Note: the PDK is modified. The flow below ran on IHP SG13G2 with a modified .lib file, in which the cells' delays, pin capacitances and power were randomly rescaled. The results are therefore not those of the original IHP SG13G2. The other PDK files (.lef, .gds, wire RC) are unchanged.

--- config.mk ---
export PLATFORM = ihp-sg13g2
export DESIGN_NAME = bb_raster_scan
export DESIGN_NICKNAME = d
export VERILOG_FILES = /design/src/rtl/raster_pkg.sv /design/src/rtl/edge_step.sv /design/src/rtl/bb_raster_scan.sv
export SDC_FILE = /design/constraint.sdc
export NUM_CORES = 2
export LEC_CHECK = 0
export BUFFER_PORTS_ARGS = -buffer_cell sg13g2_buf_4
export CORE_ASPECT_RATIO = 0.75
export CORE_UTILIZATION = 54
export DETAILED_ROUTE_END_ITERATION = 8
export GPL_TIMING_DRIVEN = 0
export LIB_FILES = /design/modified/sg13g2_stdcell_typ_1p20V_25C.lib
export MAX_ROUTING_LAYER = Metal4
export PLACE_DENSITY = 0.75
export SLEW_MARGIN = 25
export SYNTH_ARGS = -nofsm -noshare
export SYNTH_HDL_FRONTEND = slang
export SYNTH_SLANG_ARGS = --single-unit
--- constraint.sdc ---
create_clock -name clk -period 3.75 [get_ports clk]
set_clock_uncertainty 0.15 [all_clocks]
set_input_delay 0.75 -clock clk [delete_from_list [all_inputs] [get_ports clk]]
set_output_delay 0.75 -clock clk [all_outputs]
set_load 0.1 [all_outputs]
--- src/rtl/raster_pkg.sv ---
// Shared widths, coordinate/coefficient types and scan FSM encoding for bb_raster_scan.
package raster_pkg;

  localparam int unsigned XW       = 9;
  localparam int unsigned YW       = 8;
  localparam int unsigned CW       = 10;
  localparam int unsigned KW       = 20;
  localparam int unsigned EW       = 22;
  localparam int unsigned SCREEN_W = 320;
  localparam int unsigned SCREEN_H = 240;

  typedef logic        [XW-1:0] coord_x_t;
  typedef logic        [YW-1:0] coord_y_t;
  typedef logic signed [CW-1:0] coef_t;
  typedef logic signed [KW-1:0] const_t;
  typedef logic signed [EW-1:0] edge_acc_t;

  typedef enum logic [1:0] {IDLE, SETUP, SCAN, DONE} scan_state_t;

  localparam coord_x_t XMax = coord_x_t'(SCREEN_W - 1);
  localparam coord_y_t YMax = coord_y_t'(SCREEN_H - 1);

  // Edge function at the box origin; coordinates zero-extend, coefficients sign-extend.
  function automatic edge_acc_t edge_init(input coef_t a, input coef_t b, input const_t c,
                                          input coord_x_t x, input coord_y_t y);
    return edge_acc_t'(a) * edge_acc_t'(x) + edge_acc_t'(b) * edge_acc_t'(y) + edge_acc_t'(c);
  endfunction

endpackage

--- src/rtl/edge_step.sv ---
// One edge-function accumulator pair (row start, running column) with its inside test.
// Build option TOP_LEFT_EN applies the top-left fill rule to pixels lying exactly on the edge.
module edge_step
  import raster_pkg::*;
(
  input  logic                 clk,
  input  logic                 rst,
  input  logic                 i_load,
  input  logic                 i_step_x,
  input  logic                 i_step_y,
  input  logic signed [EW-1:0] i_init,
  input  logic signed [CW-1:0] i_a,
  input  logic signed [CW-1:0] i_b,
  output logic                 o_inside
);

  edge_acc_t r_row;
  edge_acc_t r_col;
  edge_acc_t w_row_next;
  logic      w_on_edge_ok;

  assign w_row_next = r_row + edge_acc_t'(i_b);

  always_ff @(posedge clk or posedge rst) begin
    if (rst) begin
      r_row <= '0;
      r_col <= '0;
    end else if (i_load) begin
      r_row <= i_init;
      r_col <= i_init;
    end else if (i_step_y) begin
      r_row <= w_row_next;
      r_col <= w_row_next;
    end else if (i_step_x) begin
      r_col <= r_col + edge_acc_t'(i_a);
    end
  end

`ifdef TOP_LEFT_EN
  assign w_on_edge_ok = (!i_a[CW-1] && (i_a != '0)) ||
                        ((i_a == '0) && !i_b[CW-1] && (i_b != '0));
`else
  assign w_on_edge_ok = 1'b1;
`endif

  assign o_inside = !r_col[EW-1] && ((r_col != '0) || w_on_edge_ok);

endmodule

--- src/rtl/bb_raster_scan.sv ---
// Bounding-box raster scanner: walks the clamped box row-major and emits covered pixels.
// Build option TOP_LEFT_EN (see edge_step) selects the top-left fill rule.
module bb_raster_scan
  import raster_pkg::*;
(
  input  logic                 clk,
  input  logic                 rst,
  input  logic                 tri_valid,
  output logic                 tri_ready,
  input  logic signed [CW-1:0] a1,
  input  logic signed [CW-1:0] b1,
  input  logic signed [CW-1:0] a2,
  input  logic signed [CW-1:0] b2,
  input  logic signed [CW-1:0] a3,
  input  logic signed [CW-1:0] b3,
  input  logic signed [KW-1:0] c1,
  input  logic signed [KW-1:0] c2,
  input  logic signed [KW-1:0] c3,
  input  logic        [XW-1:0] bbxi,
  input  logic        [XW-1:0] bbxf,
  input  logic        [YW-1:0] bbyi,
  input  logic        [YW-1:0] bbyf,
  output logic                 pix_valid,
  input  logic                 pix_ready,
  output logic        [XW-1:0] pix_x,
  output logic        [YW-1:0] pix_y,
  output logic                 tri_done
);

  scan_state_t r_state, w_state_d;
  coef_t       r_a [3];
  coef_t       r_b [3];
  const_t      r_c [3];
  coord_x_t    r_bbxi, r_bbxf, r_xf, r_x, r_pix_x;
  coord_y_t    r_bbyi, r_bbyf, r_yf, r_y, r_pix_y;
  logic        r_scan_end, r_pix_valid;

  coord_x_t    w_xf;
  coord_y_t    w_yf;
  logic        w_accept, w_setup, w_degen, w_stall, w_eval, w_last_x, w_last, w_covered;
  logic [2:0]  w_inside;
  edge_acc_t   w_init [3];

  assign w_accept  = tri_valid && (r_state == IDLE);
  assign w_setup   = (r_state == SETUP);
  assign w_xf      = (r_bbxf > XMax) ? XMax : r_bbxf;
  assign w_yf      = (r_bbyf > YMax) ? YMax : r_bbyf;
  assign w_degen   = (r_bbxi > w_xf) || (r_bbyi > w_yf);
  assign w_stall   = r_pix_valid && !pix_ready;
  // r_scan_end marks (xf,yf) already evaluated; only the output drain remains.
  assign w_eval    = (r_state == SCAN) && !r_scan_end && !w_stall;
  assign w_last_x  = (r_x == r_xf);
  assign w_last    = w_last_x && (r_y == r_yf);
  assign w_covered = &w_inside;

  for (genvar i = 0; i < 3; i++) begin : g_edge
    assign w_init[i] = edge_init(r_a[i], r_b[i], r_c[i], r_bbxi, r_bbyi);

    edge_step u_edge_step (
      .clk      (clk),
      .rst      (rst),
      .i_load   (w_setup),
      .i_step_x (w_eval && !w_last_x),
      .i_step_y (w_eval && w_last_x && !w_last),
      .i_init   (w_init[i]),
      .i_a      (r_a[i]),
      .i_b      (r_b[i]),
      .o_inside (w_inside[i])
    );
  end

  always_comb begin
    w_state_d = r_state;
    unique case (r_state)
      IDLE:    if (tri_valid) w_state_d = SETUP;
      SETUP:   w_state_d = w_degen ? DONE : SCAN;
      SCAN:    if (r_scan_end && !w_stall) w_state_d = DONE;
      DONE:    w_state_d = IDLE;
      default: w_state_d = IDLE;
    endcase
  end

  always_ff @(posedge clk or posedge rst) begin
    if (rst) begin
      r_state     <= IDLE;
      for (int i = 0; i < 3; i++) begin
        r_a[i] <= '0;
        r_b[i] <= '0;
        r_c[i] <= '0;
      end
      r_bbxi      <= '0;
      r_bbxf      <= '0;
      r_bbyi      <= '0;
      r_bbyf      <= '0;
      r_xf        <= '0;
      r_yf        <= '0;
      r_x         <= '0;
      r_y         <= '0;
      r_scan_end  <= 1'b0;
      r_pix_valid <= 1'b0;
      r_pix_x     <= '0;
      r_pix_y     <= '0;
    end else begin
      r_state <= w_state_d;
      if (w_accept) begin
        r_a[0] <= a1;
        r_b[0] <= b1;
        r_c[0] <= c1;
        r_a[1] <= a2;
        r_b[1] <= b2;
        r_c[1] <= c2;
        r_a[2] <= a3;
        r_b[2] <= b3;
        r_c[2] <= c3;
        r_bbxi <= bbxi;
        r_bbxf <= bbxf;
        r_bbyi <= bbyi;
        r_bbyf <= bbyf;
      end
      if (w_setup) begin
        r_xf       <= w_xf;
        r_yf       <= w_yf;
        r_x        <= r_bbxi;
        r_y        <= r_bbyi;
        r_scan_end <= 1'b0;
      end
      if (w_eval) begin
        if (w_last) begin
          r_scan_end <= 1'b1;
        end else if (w_last_x) begin
          r_x <= r_bbxi;
          r_y <= r_y + coord_y_t'(1);
        end else begin
          r_x <= r_x + coord_x_t'(1);
        end
      end
      if (w_eval) begin
        r_pix_valid <= w_covered;
        if (w_covered) begin
          r_pix_x <= r_x;
          r_pix_y <= r_y;
        end
      end else if (pix_ready) begin
        r_pix_valid <= 1'b0;
      end
    end
  end

  assign tri_ready = (r_state == IDLE);
  assign tri_done  = (r_state == DONE);
  assign pix_valid = r_pix_valid;
  assign pix_x     = r_pix_x;
  assign pix_y     = r_pix_y;

endmodule

--- ihp-sg13g2_excerpts/config.mk ---
# From ihp-sg13g2/config.mk (excerpt)
# The design's config.mk overrides what is set with ?=.
export DONT_USE_CELLS += \
sg13g2_lgcp_1 \
sg13g2_sighold \
sg13g2_slgcp_1 \
sg13g2_dfrbp_2
export IO_PLACER_V ?= Metal2
export IO_PLACER_H ?= Metal3
export CORE_MARGIN ?= 17.5
export PLACE_DENSITY ?= 0.65
export MIN_ROUTING_LAYER    ?= Metal2
export MAX_ROUTING_LAYER    ?= Metal5
--- ihp-sg13g2_excerpts/tech.lef ---
# From ihp-sg13g2/lef/sg13g2_tech.lef (excerpt)
LAYER Metal1
  TYPE ROUTING ;
  DIRECTION HORIZONTAL ;
  PITCH 0.42 ;
  WIDTH 0.16 ;
END Metal1
LAYER Metal2
  TYPE ROUTING ;
  DIRECTION VERTICAL ;
  PITCH 0.48 ;
  WIDTH 0.20 ;
END Metal2
LAYER Metal3
  TYPE ROUTING ;
  DIRECTION HORIZONTAL ;
  PITCH 0.42 ;
  WIDTH 0.20 ;
END Metal3
LAYER Metal4
  TYPE ROUTING ;
  DIRECTION VERTICAL ;
  PITCH 0.48 ;
  WIDTH 0.20 ;
END Metal4
LAYER Metal5
  TYPE ROUTING ;
  DIRECTION HORIZONTAL ;
  PITCH 0.42 ;
  WIDTH 0.20 ;
END Metal5
# From ihp-sg13g2/lef/sg13g2_stdcell.lef (excerpt)
SITE CoreSite
  CLASS CORE ;
  SIZE 0.48 BY 3.78 ;
END CoreSite
--- ihp-sg13g2_excerpts/setRC.tcl ---
# From ihp-sg13g2/setRC.tcl (excerpt)
# kohm/um and pF/um, for estimates until the routed wires are extracted.
set_layer_rc -layer Metal2 -resistance 2.53519E-03 -capacitance 1.69121E-04
set_layer_rc -layer Metal3 -resistance 1.54329E-03 -capacitance 1.82832E-04
set_layer_rc -layer Metal4 -resistance 6.31424E-04 -capacitance 1.66454E-04
set_layer_rc -layer Metal5 -resistance 6.84051E-04 -capacitance 8.57431E-05
set_wire_rc -signal -resistance 2.07259E-03 -capacitance 1.73072E-04
set_wire_rc -clock -resistance 2.48603E-03 -capacitance 1.44812E-04
--- ihp-sg13g2_excerpts/modified/cells.lib ---
/* modified .lib: these are not the original PDK's values */
/* Excerpt of the modified library that the flow read. Cells: for some kinds of gate, the type with
   the most instances after synthesis. It also covers part of the worst setup path after synthesis.
   Delay tables are given for some arcs of that path, cut to the rows and columns near its slews and
   loads. Of an arc's conditions, only those that set its delay on the path are kept. Further tables
   are examples, with their first few index points only. Everything else is left out. */
/* /design/modified/sg13g2_stdcell_typ_1p20V_25C.lib (modified) */
library (sg13g2_stdcell_typ_1p20V_25C) {
  delay_model : table_lookup;
  capacitive_load_unit (1,pf);
  leakage_power_unit : "1pW";
  time_unit : "1ns";
  voltage_unit : "1V";
  input_threshold_pct_fall : 50;
  input_threshold_pct_rise : 50;
  nom_voltage : 1.2;
  output_threshold_pct_fall : 50;
  output_threshold_pct_rise : 50;
  slew_lower_threshold_pct_fall : 20;
  slew_lower_threshold_pct_rise : 20;
  slew_upper_threshold_pct_fall : 80;
  slew_upper_threshold_pct_rise : 80;
  power_lut_template (POWER_7x7ds1) {
    variable_1 : input_transition_time;
    variable_2 : total_output_net_capacitance;
  }
  lu_table_template (TIMING_DELAY_7x7ds1) {
    variable_1 : input_net_transition;
    variable_2 : total_output_net_capacitance;
  }
  power_lut_template (passive_POWER_7x1ds1) {
    variable_1 : input_transition_time;
  }
  cell (sg13g2_a21oi_1) {
    area : 9.072;
    cell_leakage_power : 234.678;
    pin (Y) {
      direction : "output";
      function : "!((A1*A2)+B1)";
    }
    pin (A1) {
      direction : "input";
      capacitance : 0.00195905;
    }
    pin (A2) {
      direction : "input";
      capacitance : 0.00198217;
    }
    pin (B1) {
      direction : "input";
      capacitance : 0.00187089;
    }
  }
  cell (sg13g2_a221oi_1) {
    area : 14.5152;
    pin (Y) {
      direction : "output";
      function : "!((A1*A2)+(B1*B2)+C1)";
      timing () {
        related_pin : "B2";
        timing_sense : negative_unate;
        timing_type : combinational;
        when : "(A1 * !A2 * B1 * !C1)";
        cell_fall (TIMING_DELAY_7x7ds1) {
          index_1 ("0.0186, 0.0966");
          index_2 ("0.001, 0.0234, 0.039");
          values ( \
            "0.0329252, 0.0954076, 0.137908", \
            "0.0528045, 0.120199, 0.163031" \
          );
        }
      }
    }
    pin (A1) {
      direction : "input";
      capacitance : 0.00192826;
    }
    pin (A2) {
      direction : "input";
      capacitance : 0.00195161;
    }
    pin (B1) {
      direction : "input";
      capacitance : 0.00190094;
    }
    pin (B2) {
      direction : "input";
      capacitance : 0.00196338;
    }
    pin (C1) {
      direction : "input";
      capacitance : 0.00185634;
    }
  }
  cell (sg13g2_and2_1) {
    area : 9.072;
    cell_leakage_power : 178.893;
    pin (X) {
      direction : "output";
      function : "(A*B)";
    }
    pin (A) {
      direction : "input";
      capacitance : 0.00205947;
    }
    pin (B) {
      direction : "input";
      capacitance : 0.00205426;
    }
  }
  cell (sg13g2_and2_2) {
    area : 10.8864;
    pin (X) {
      direction : "output";
      function : "(A*B)";
      timing () {
        related_pin : "B";
        timing_sense : positive_unate;
        timing_type : combinational;
        cell_fall (TIMING_DELAY_7x7ds1) {
          index_1 ("0.0186, 0.0966");
          index_2 ("0.001, 0.0468");
          values ( \
            "0.0730071, 0.136388", \
            "0.111863, 0.176094" \
          );
        }
      }
    }
    pin (A) {
      direction : "input";
      capacitance : 0.0020563;
    }
    pin (B) {
      direction : "input";
      capacitance : 0.00206811;
    }
  }
  cell (sg13g2_buf_1) {
    area : 7.2576;
    cell_leakage_power : 189.745;
    pin (X) {
      direction : "output";
      function : "A";
    }
    pin (A) {
      direction : "input";
      capacitance : 0.00162964;
    }
  }
  cell (sg13g2_buf_8) {
    area : 23.5872;
    pin (X) {
      direction : "output";
      function : "A";
      timing () {
        related_pin : "A";
        timing_sense : positive_unate;
        timing_type : combinational;
        cell_fall (TIMING_DELAY_7x7ds1) {
          index_1 ("0.0186, 0.0966");
          index_2 ("0.001, 0.1872");
          values ( \
            "0.047911, 0.0977238", \
            "0.0761505, 0.126883" \
          );
        }
      }
    }
    pin (A) {
      direction : "input";
      capacitance : 0.00616736;
    }
  }
  cell (sg13g2_dfrbpq_1) {
    area : 48.9888;
    cell_leakage_power : 786.195;
    pin (Q) {
      direction : "output";
      function : "IQ";
      timing () {
        related_pin : "CLK";
        timing_sense : non_unate;
        timing_type : rising_edge;
        cell_rise (TIMING_DELAY_7x7ds1) {
          index_1 ("0.0186, 0.0966");
          index_2 ("0.001, 0.0234");
          values ( \
            "0.107855, 0.152874", \
            "0.133779, 0.179194" \
          );
        }
      }
    }
    pin (CLK) {
      direction : "input";
      capacitance : 0.00196647;
      internal_power () {
        rise_power (passive_POWER_7x1ds1) {
          index_1 ("0.0186, 0.0966, 0.174");
          values ( \
            "0.0122619, 0.0118332, 0.0118625" \
          );
        }
      }
    }
    pin (D) {
      direction : "input";
      capacitance : 0.00100793;
    }
    pin (RESET_B) {
      direction : "input";
      capacitance : 0.00361153;
    }
    ff (IQ,IQN) {
      clear : "RESET_B'";
      clocked_on : "CLK";
      next_state : "D";
    }
  }
  cell (sg13g2_inv_1) {
    area : 5.4432;
    cell_leakage_power : 80.0141;
    pin (Y) {
      direction : "output";
      function : "!(A)";
      timing () {
        related_pin : "A";
        timing_sense : negative_unate;
        timing_type : combinational;
        cell_rise (TIMING_DELAY_7x7ds1) {
          index_1 ("0.0186, 0.0966, 0.174");
          index_2 ("0.001, 0.0234, 0.039");
          values ( \
            "0.0129558, 0.053485, 0.0807263", \
            "0.025095, 0.0802488, 0.108575", \
            "0.0311594, 0.101449, 0.133079" \
          );
        }
      }
    }
    pin (A) {
      direction : "input";
      capacitance : 0.00192119;
    }
  }
  cell (sg13g2_mux2_1) {
    area : 18.144;
    cell_leakage_power : 436.02;
    pin (X) {
      direction : "output";
      function : "(!S*A0)+(S*A1)";
      timing () {
        related_pin : "S";
        timing_sense : negative_unate;
        timing_type : combinational;
        when : "(A0 * !A1)";
        cell_rise (TIMING_DELAY_7x7ds1) {
          index_1 ("0.0186, 0.0966");
          index_2 ("0.001, 0.0234");
          values ( \
            "0.117873, 0.1885", \
            "0.15184, 0.222573" \
          );
        }
      }
    }
    pin (A0) {
      direction : "input";
      capacitance : 0.00233566;
    }
    pin (A1) {
      direction : "input";
      capacitance : 0.00242307;
    }
    pin (S) {
      direction : "input";
      capacitance : 0.00424226;
    }
  }
  cell (sg13g2_nand2_1) {
    area : 7.2576;
    cell_leakage_power : 173.053;
    pin (Y) {
      direction : "output";
      function : "!(A*B)";
      timing () {
        related_pin : "A";
        timing_sense : negative_unate;
        timing_type : combinational;
        cell_fall (TIMING_DELAY_7x7ds1) {
          index_1 ("0.0186, 0.0966, 0.174");
          index_2 ("0.001, 0.0234, 0.039");
          values ( \
            "0.0250239, 0.103038, 0.155943", \
            "0.0439329, 0.137447, 0.191047", \
            "0.0545913, 0.166994, 0.224258" \
          );
        }
      }
      internal_power () {
        related_pin : "B";
        rise_power (POWER_7x7ds1) {
          index_1 ("0.0186, 0.0966, 0.174");
          index_2 ("0.001, 0.0234, 0.039");
          values ( \
            "0.00253196, 0.00272346, 0.00269143", \
            "0.00233394, 0.00254677, 0.00255351", \
            "0.00248495, 0.00246672, 0.00251489" \
          );
        }
      }
    }
    pin (A) {
      direction : "input";
      capacitance : 0.00274163;
    }
    pin (B) {
      direction : "input";
      capacitance : 0.00282921;
    }
  }
  cell (sg13g2_nor2_1) {
    area : 7.2576;
    cell_leakage_power : 80.4358;
    pin (Y) {
      direction : "output";
      function : "!(A+B)";
    }
    pin (A) {
      direction : "input";
      capacitance : 0.00203726;
    }
    pin (B) {
      direction : "input";
      capacitance : 0.00195577;
    }
  }
  cell (sg13g2_nor2_2) {
    area : 10.8864;
    pin (Y) {
      direction : "output";
      function : "!(A+B)";
      timing () {
        related_pin : "B";
        timing_sense : negative_unate;
        timing_type : combinational;
        cell_fall (TIMING_DELAY_7x7ds1) {
          index_1 ("0.0186, 0.0966, 0.174");
          index_2 ("0.001, 0.0234");
          values ( \
            "0.0148178, 0.0357078", \
            "0.028975, 0.0652873", \
            "0.0364363, 0.084648" \
          );
        }
      }
    }
    pin (A) {
      direction : "input";
      capacitance : 0.00388822;
    }
    pin (B) {
      direction : "input";
      capacitance : 0.00375489;
    }
  }
  cell (sg13g2_o21ai_1) {
    area : 9.072;
    cell_leakage_power : 122.841;
    pin (Y) {
      direction : "output";
      function : "!((A1+A2)*B1)";
      timing () {
        related_pin : "A1";
        timing_sense : negative_unate;
        timing_type : combinational;
        cell_rise (TIMING_DELAY_7x7ds1) {
          index_1 ("0.0186, 0.0966, 0.174");
          index_2 ("0.001, 0.0234, 0.039");
          values ( \
            "0.0481259, 0.161011, 0.238308", \
            "0.0686508, 0.184343, 0.261844", \
            "0.0819965, 0.204311, 0.282095" \
          );
        }
      }
    }
    pin (A1) {
      direction : "input";
      capacitance : 0.00229265;
    }
    pin (A2) {
      direction : "input";
      capacitance : 0.00227161;
    }
    pin (B1) {
      direction : "input";
      capacitance : 0.00218255;
    }
  }
  cell (sg13g2_or2_1) {
    area : 9.072;
    cell_leakage_power : 240.131;
    pin (X) {
      direction : "output";
      function : "(A+B)";
      timing () {
        related_pin : "A";
        timing_sense : positive_unate;
        timing_type : combinational;
        cell_rise (TIMING_DELAY_7x7ds1) {
          index_1 ("0.0186, 0.0966, 0.174");
          index_2 ("0.001, 0.0234, 0.039");
          values ( \
            "0.0315654, 0.068511, 0.0928334", \
            "0.052377, 0.0896157, 0.113968", \
            "0.0657983, 0.103524, 0.127853" \
          );
        }
      }
    }
    pin (A) {
      direction : "input";
      capacitance : 0.00204906;
    }
    pin (B) {
      direction : "input";
      capacitance : 0.00190661;
    }
  }
  cell (sg13g2_xnor2_1) {
    area : 14.5152;
    cell_leakage_power : 301.889;
    pin (Y) {
      direction : "output";
      function : "!(A^B)";
      timing () {
        related_pin : "B";
        timing_sense : positive_unate;
        timing_type : combinational;
        when : "A";
        cell_rise (TIMING_DELAY_7x7ds1) {
          index_1 ("0.0186, 0.0966, 0.174, 0.3294");
          index_2 ("0.001, 0.0234");
          values ( \
            "0.0714755, 0.141641", \
            "0.105348, 0.177095", \
            "0.127763, 0.200449", \
            "0.159425, 0.234733" \
          );
        }
      }
      timing () {
        related_pin : "B";
        timing_sense : non_unate;
        timing_type : combinational;
        cell_rise (TIMING_DELAY_7x7ds1) {
          index_1 ("0.0186, 0.0966, 0.174");
          index_2 ("0.001, 0.0234");
          values ( \
            "0.049497, 0.189221", \
            "0.0792111, 0.227034", \
            "0.0978465, 0.263022" \
          );
        }
      }
      internal_power () {
        related_pin : "B";
        rise_power (POWER_7x7ds1) {
          index_1 ("0.0186, 0.0966, 0.174");
          index_2 ("0.001, 0.0234");
          values ( \
            "0.0120911, 0.0120408", \
            "0.0115786, 0.0118182", \
            "0.011587, 0.0118394" \
          );
        }
      }
    }
    pin (A) {
      direction : "input";
      capacitance : 0.00427256;
    }
    pin (B) {
      direction : "input";
      capacitance : 0.00386712;
    }
  }
}
(results with the modified .lib)
# The excerpt's cells in the synthesized netlist
# synth_cells_by_type
cell	n	area_um2
nand2_1	1050	7620.5
buf_1	1030	7475.3
xnor2_1	988	14341.0
o21ai_1	810	7348.3
nor2_1	643	4666.6
a21oi_1	533	4835.4
dfrbpq_1	341	16705.2
inv_1	259	1409.8
mux2_1	244	4427.1
and2_1	179	1623.9
or2_1	124	1124.9
a221oi_1	80	1161.2
buf_8	41	967.1
and2_2	1	10.9
nor2_2	1	10.9
other types (24)	2000	22884.5
all cells	8324	96612.7

# Cell delays on the worst setup path before layout
# No wires, ideal clock.
# synth_path_start
path_type	reg-to-reg
launch_clock_arrival_ns	0.0000
# synth_arcs
cell	arc	edges	in_slew_ns	fanout	output_load_pF	arc_delay_ns
dfrbpq_1	CLK to Q	rise to rise	0.0000	1	0.0028	0.1052
buf_4	A to X	rise to rise	0.0166	7	0.0179	0.0635
nand2_1	A to Y	rise to fall	0.0267	1	0.0043	0.0388
xor2_1	A to X	fall to rise	0.0318	2	0.0082	0.1113
xnor2_1	B to Y	rise to rise	0.1005	3	0.0089	0.1324
xor2_1	B to X	rise to rise	0.1181	3	0.0098	0.1714
xor2_1	A to X	rise to rise	0.1145	3	0.0082	0.1651
xor2_1	B to X	rise to rise	0.1062	1	0.0039	0.1319
xnor2_1	B to Y	rise to rise	0.0653	1	0.0028	0.0974
buf_4	A to X	rise to rise	0.0640	5	0.0138	0.0803
xor2_1	A to X	rise to rise	0.0252	3	0.0081	0.1234
xor2_1	B to X	rise to rise	0.0998	3	0.0086	0.1593
(+10 left out)	-	-	-	-	-	-
a221oi_1	B2 to Y	rise to fall	0.0750	2	0.0046	0.0580
a221oi_1	B2 to Y	fall to rise	0.0497	1	0.0028	0.0890
buf_4	A to X	rise to rise	0.0698	3	0.0119	0.0815
nand2b_2	B to Y	rise to fall	0.0240	3	0.0065	0.0342
and2_2	B to X	fall to fall	0.0296	1	0.0061	0.0855
buf_8	A to X	fall to fall	0.0255	4	0.0132	0.0537
mux2_1	S to X	fall to rise	0.0158	1	0.0054	0.1306
nand2b_2	B to Y	rise to fall	0.0423	1	0.0019	0.0299
a221oi_1	B2 to Y	fall to rise	0.0198	1	0.0043	0.0905
xnor2_1	A to Y	rise to rise	0.0812	1	0.0038	0.1119
nor2_2	B to Y	rise to fall	0.0728	4	0.0071	0.0332
a21o_1	B1 to X	fall to fall	0.0215	1	0.0010	0.0603
# synth_path_end
arrival_ns	2.8973
required_time_ns	3.5201
slack_ns	0.6228

(results with the modified .lib)
==> impl_metrics.env <==
export IMPL_seqCellArea_um2=16710
export IMPL_synthTopCellsByArea="dfrbpq_1, xnor2_1, nand2_1"
export IMPL_setup_slack_ns=-0.5327
export IMPL_whs_endpoint="r_xf[3]$_DFFE_PP0P_"
export IMPL_wl_metal3_um=178500
export IMPL_drv_fanout=0
export IMPL_antenna_found_initial=1
export IMPL_finalSetupViolCount=22
export IMPL_ant_nets=0
export IMPL_clockRootBuffer="buf_16"
export IMPL_clkTransAtPathRegs_ns=0.02
export IMPL_synth_top_area_share_pct=17.29
export IMPL_rsz0062_at_grt="yes"
export IMPL_critPathMaxStageDelay_ns=0.23
export IMPL_die_height_um=401.3
export IMPL_end_kind="flip-flop"
export IMPL_synth_seq_cells=341
export IMPL_yosysMostFrequentCell="nand2_1"
export IMPL_wl_metal2_um=128400
export IMPL_start_util_pct=54.54
export IMPL_worst_pin_slew_ns=0.6270
export IMPL_synth_cells_most_frequent="nand2_1, buf_1, xnor2_1"
export IMPL_port_buffer_count=177
export IMPL_fin_util_pct=64.13
export IMPL_syn_num_nets=8482
export IMPL_reg2reg_slack_ns=-0.53
export IMPL_cpMaxStageDelayCell="xnor2_1"
export IMPL_tap_cells=0
export IMPL_synth_avg_cell_area_um2=11.61
export IMPL_worst_ep_required_time_ns=3.72
export IMPL_top_level_ports=178
export IMPL_ys_warn_count=1
export IMPL_violations="negative setup slack"
export IMPL_area_delta_synth_final_pct=17.57
export IMPL_clk_latency_ns=0.22
export IMPL_cts_tree="done"
export IMPL_fin_crit_ns=4.283
export IMPL_netlist_area_um2=96620
export IMPL_status="complete, but fails checks"
export IMPL_cts_sinks=341
export IMPL_grt_pass1_vias=59340
export IMPL_hp_class="reg2reg"
export IMPL_synth_seq_area_share_pct=17.29
export IMPL_synth_cells=8324
export IMPL_drc=0
export IMPL_vias_per_cell=6.981
export IMPL_synth_cell_types=39
export IMPL_clock_path_buffers=3
export IMPL_max_freq_ghz=0.2335
export IMPL_yosysTopAreaCell="dfrbpq_1"
export IMPL_drive_above_1_share_pct=11.30
export IMPL_htree_num_levels=3
export IMPL_finalMaxSlewViolations=0
export IMPL_nets=9761
export IMPL_dpl_hpwl_um=282800
export IMPL_first_pass_iters=9
export IMPL_multi_input_area_um2=67800
export IMPL_grt_pass1_wl_um=485400
export IMPL_period_share_pct=114.2
export IMPL_hold_depth=2
export IMPL_drt_wl_total_um=354300
export IMPL_worstSetupStartpointType="flip-flop"
export IMPL_slew_headroom_pct=74.99
export IMPL_hold_violations=0
export IMPL_grt_overflow=0
export IMPL_reg2reg_depth=32
export IMPL_routedWlPerCell_um=36.87
export IMPL_drv_cap=0
export IMPL_gp_congestion=0.7495
export IMPL_dr_wl_metal4_um=47400
export IMPL_cp_arrival_ns=4.26
export IMPL_dr_first_iter_drc_count=9036
export IMPL_critPathMostFrequentCell="xnor2_1"
export IMPL_fill_cells=9409
export IMPL_hold_path_startpoint="r_bbxf[3]$_DFFE_PP0P_"
export IMPL_worstPathMaxFanout=8
export IMPL_vias=67080
export IMPL_critPathKind="reg2reg"
export IMPL_die_area_um2=210100
export IMPL_fp_row_count=96
export IMPL_die_w_um=523.4
export IMPL_grtUsageTotal_pct=28.28
export IMPL_rr_endpoint="g_edge[0].u_edge_step.r_row[20]$_DFFE_PP0P_"
export IMPL_holdWs_ns=0.04041
export IMPL_ys_flop_type="dfrbpq_1"
export IMPL_core_area_um2=177100
export IMPL_grt_max_degree=9
export IMPL_cts_buffers=52
export IMPL_r2r_start="r_b[29]$_DFFE_PP0P_"
==> sequential cells by signal, summed over array words and instances, names as in the netlist <==
| register | count |
|---|---|
| g_edge.u_edge_step.r_col | 66 |
| g_edge.u_edge_step.r_row | 66 |
| r_c | 60 |
| r_a | 30 |
| r_b | 30 |
| pix_x | 9 |
| r_bbxf | 9 |
| r_bbxi | 9 |
| r_x | 9 |
| r_xf | 9 |
| pix_y | 8 |
| r_bbyf | 8 |
| r_bbyi | 8 |
| r_y | 8 |
| r_yf | 8 |
| r_state | 2 |
| pix_valid | 1 |
| r_scan_end | 1 |
==> per-layer routing <==
layer,global-route usage [%],part of all wire [%],up-vias
Metal1,-,-,29850
Metal2,42.28,36,30720
Metal3,38.35,50,6511
Metal4,1.748,13,0
Metal5,-,0,-
==> timing repair <==
action                     in CTS  in global routing
gates resized for setup       426                298
hold buffers                    0                  0
setup endpoints to repair     109                 79
pin swaps                     261                305
setup buffers                 454                264
==> kinds of logic after synthesis <==
| kind of cell | synth area share (%) |
|---|---|
| AOI/OAI and AO/OA | 19.28 |
| xor gates and xnor gates | 20.52 |
| buffers and inverters | 13.29 |
| DFF | 17.29 |
| muxes | 4.622 |
| and+or+nand+nor | 24.99 |
==> critical path, delay by kind of cell, from the launching register on <==
kind	cells	cell delay (ns)
xor+xnor	7	1.18
mux	1	0.15
simple gates	8	0.62
compound gates	6	0.58
flops	1	0.17
buf+inv	10	1.32
==> metrics by stage <==
step | std cells | TNS (ns) | instance area, um^2 | setup WS (ns)
2_1_floorplan | 8324 | 0 | 96620 | 0.2488
3_3_place_gp | 8501 | -585.21 | 99190 | -2.004
3_5_place_dp | 8928 | -106.33 | 102300 | -1.950
4_1_cts | 9422 | -1.473 | 110400 | -0.2563
5_1_grt | 9608 | -7.386 | 113600 | -0.5333
6_report | 9609 | -4.029 | 113600 | -0.5327
==> worst max path at each step <==
| stage | from | endpoint | slack [ns] | depth (start not counted) |
|---|---|---|---|---|
| floorplan | rst | g_edge[0].u_edge_step.r_col[0]$_DFFE_PP0P_ | 0.25 | 1 |
| global placement | rst | r_bbxi[4]$_DFFE_PP0P_ | -2.00 | 2 |
| detailed placement | r_bbxi[2]$_DFFE_PP0P_ | g_edge[0].u_edge_step.r_row[20]$_DFFE_PP0P_ | -1.95 | 43 |
| CTS | r_bbxi[1]$_DFFE_PP0P_ | g_edge[0].u_edge_step.r_row[20]$_DFFE_PP0P_ | -0.26 | 44 |
| global route | r_b[28]$_DFFE_PP0P_ | g_edge[0].u_edge_step.r_col[21]$_DFFE_PP0P_ | -0.53 | 39 |
| finish | r_b[29]$_DFFE_PP0P_ | g_edge[0].u_edge_step.r_row[20]$_DFFE_PP0P_ | -0.53 | 32 |
==> cells in the final DEF (no fill, tap or decap), types with 80 or more instances in the layout <==
cell type  Yosys  layout
dfrbpq_1     341     338
buf_16         1      98
nand2_1     1050     992
nor3_1       154     133
nand4_1      115     115
inv_1        259     252
o21ai_1      810     810
nor2b_1      131     128
a22oi_1      253     253
buf_2        185     390
nand2b_1     177     176
buf_8         41     118
buf_1       1030    1715
xor2_1       378     378
nand3_1      111     111
a21o_1       199     196
a21oi_1      533     497
mux2_1       244     244
a221oi_1      80      80
buf_4         87     305
nor2_1       643     627
and2_1       179     177
xnor2_1      988     988
or2_1        124     124
==> area by class of cell <==
class                           count  area share, %
Multi-Input combinational cell   6380          59.69
Inverter                          259          1.254
Antenna cell                        1       0.004792
Clock inverter                      2        0.01118
Buffer                           1312          10.58
Timing Repair Buffer             1257          11.48
Sequential cell                   341          14.71
Clock buffer                       57          2.276
Power is not shown: default switching activity piles up to over one toggle a cycle in this logic, so the estimate is an artifact.
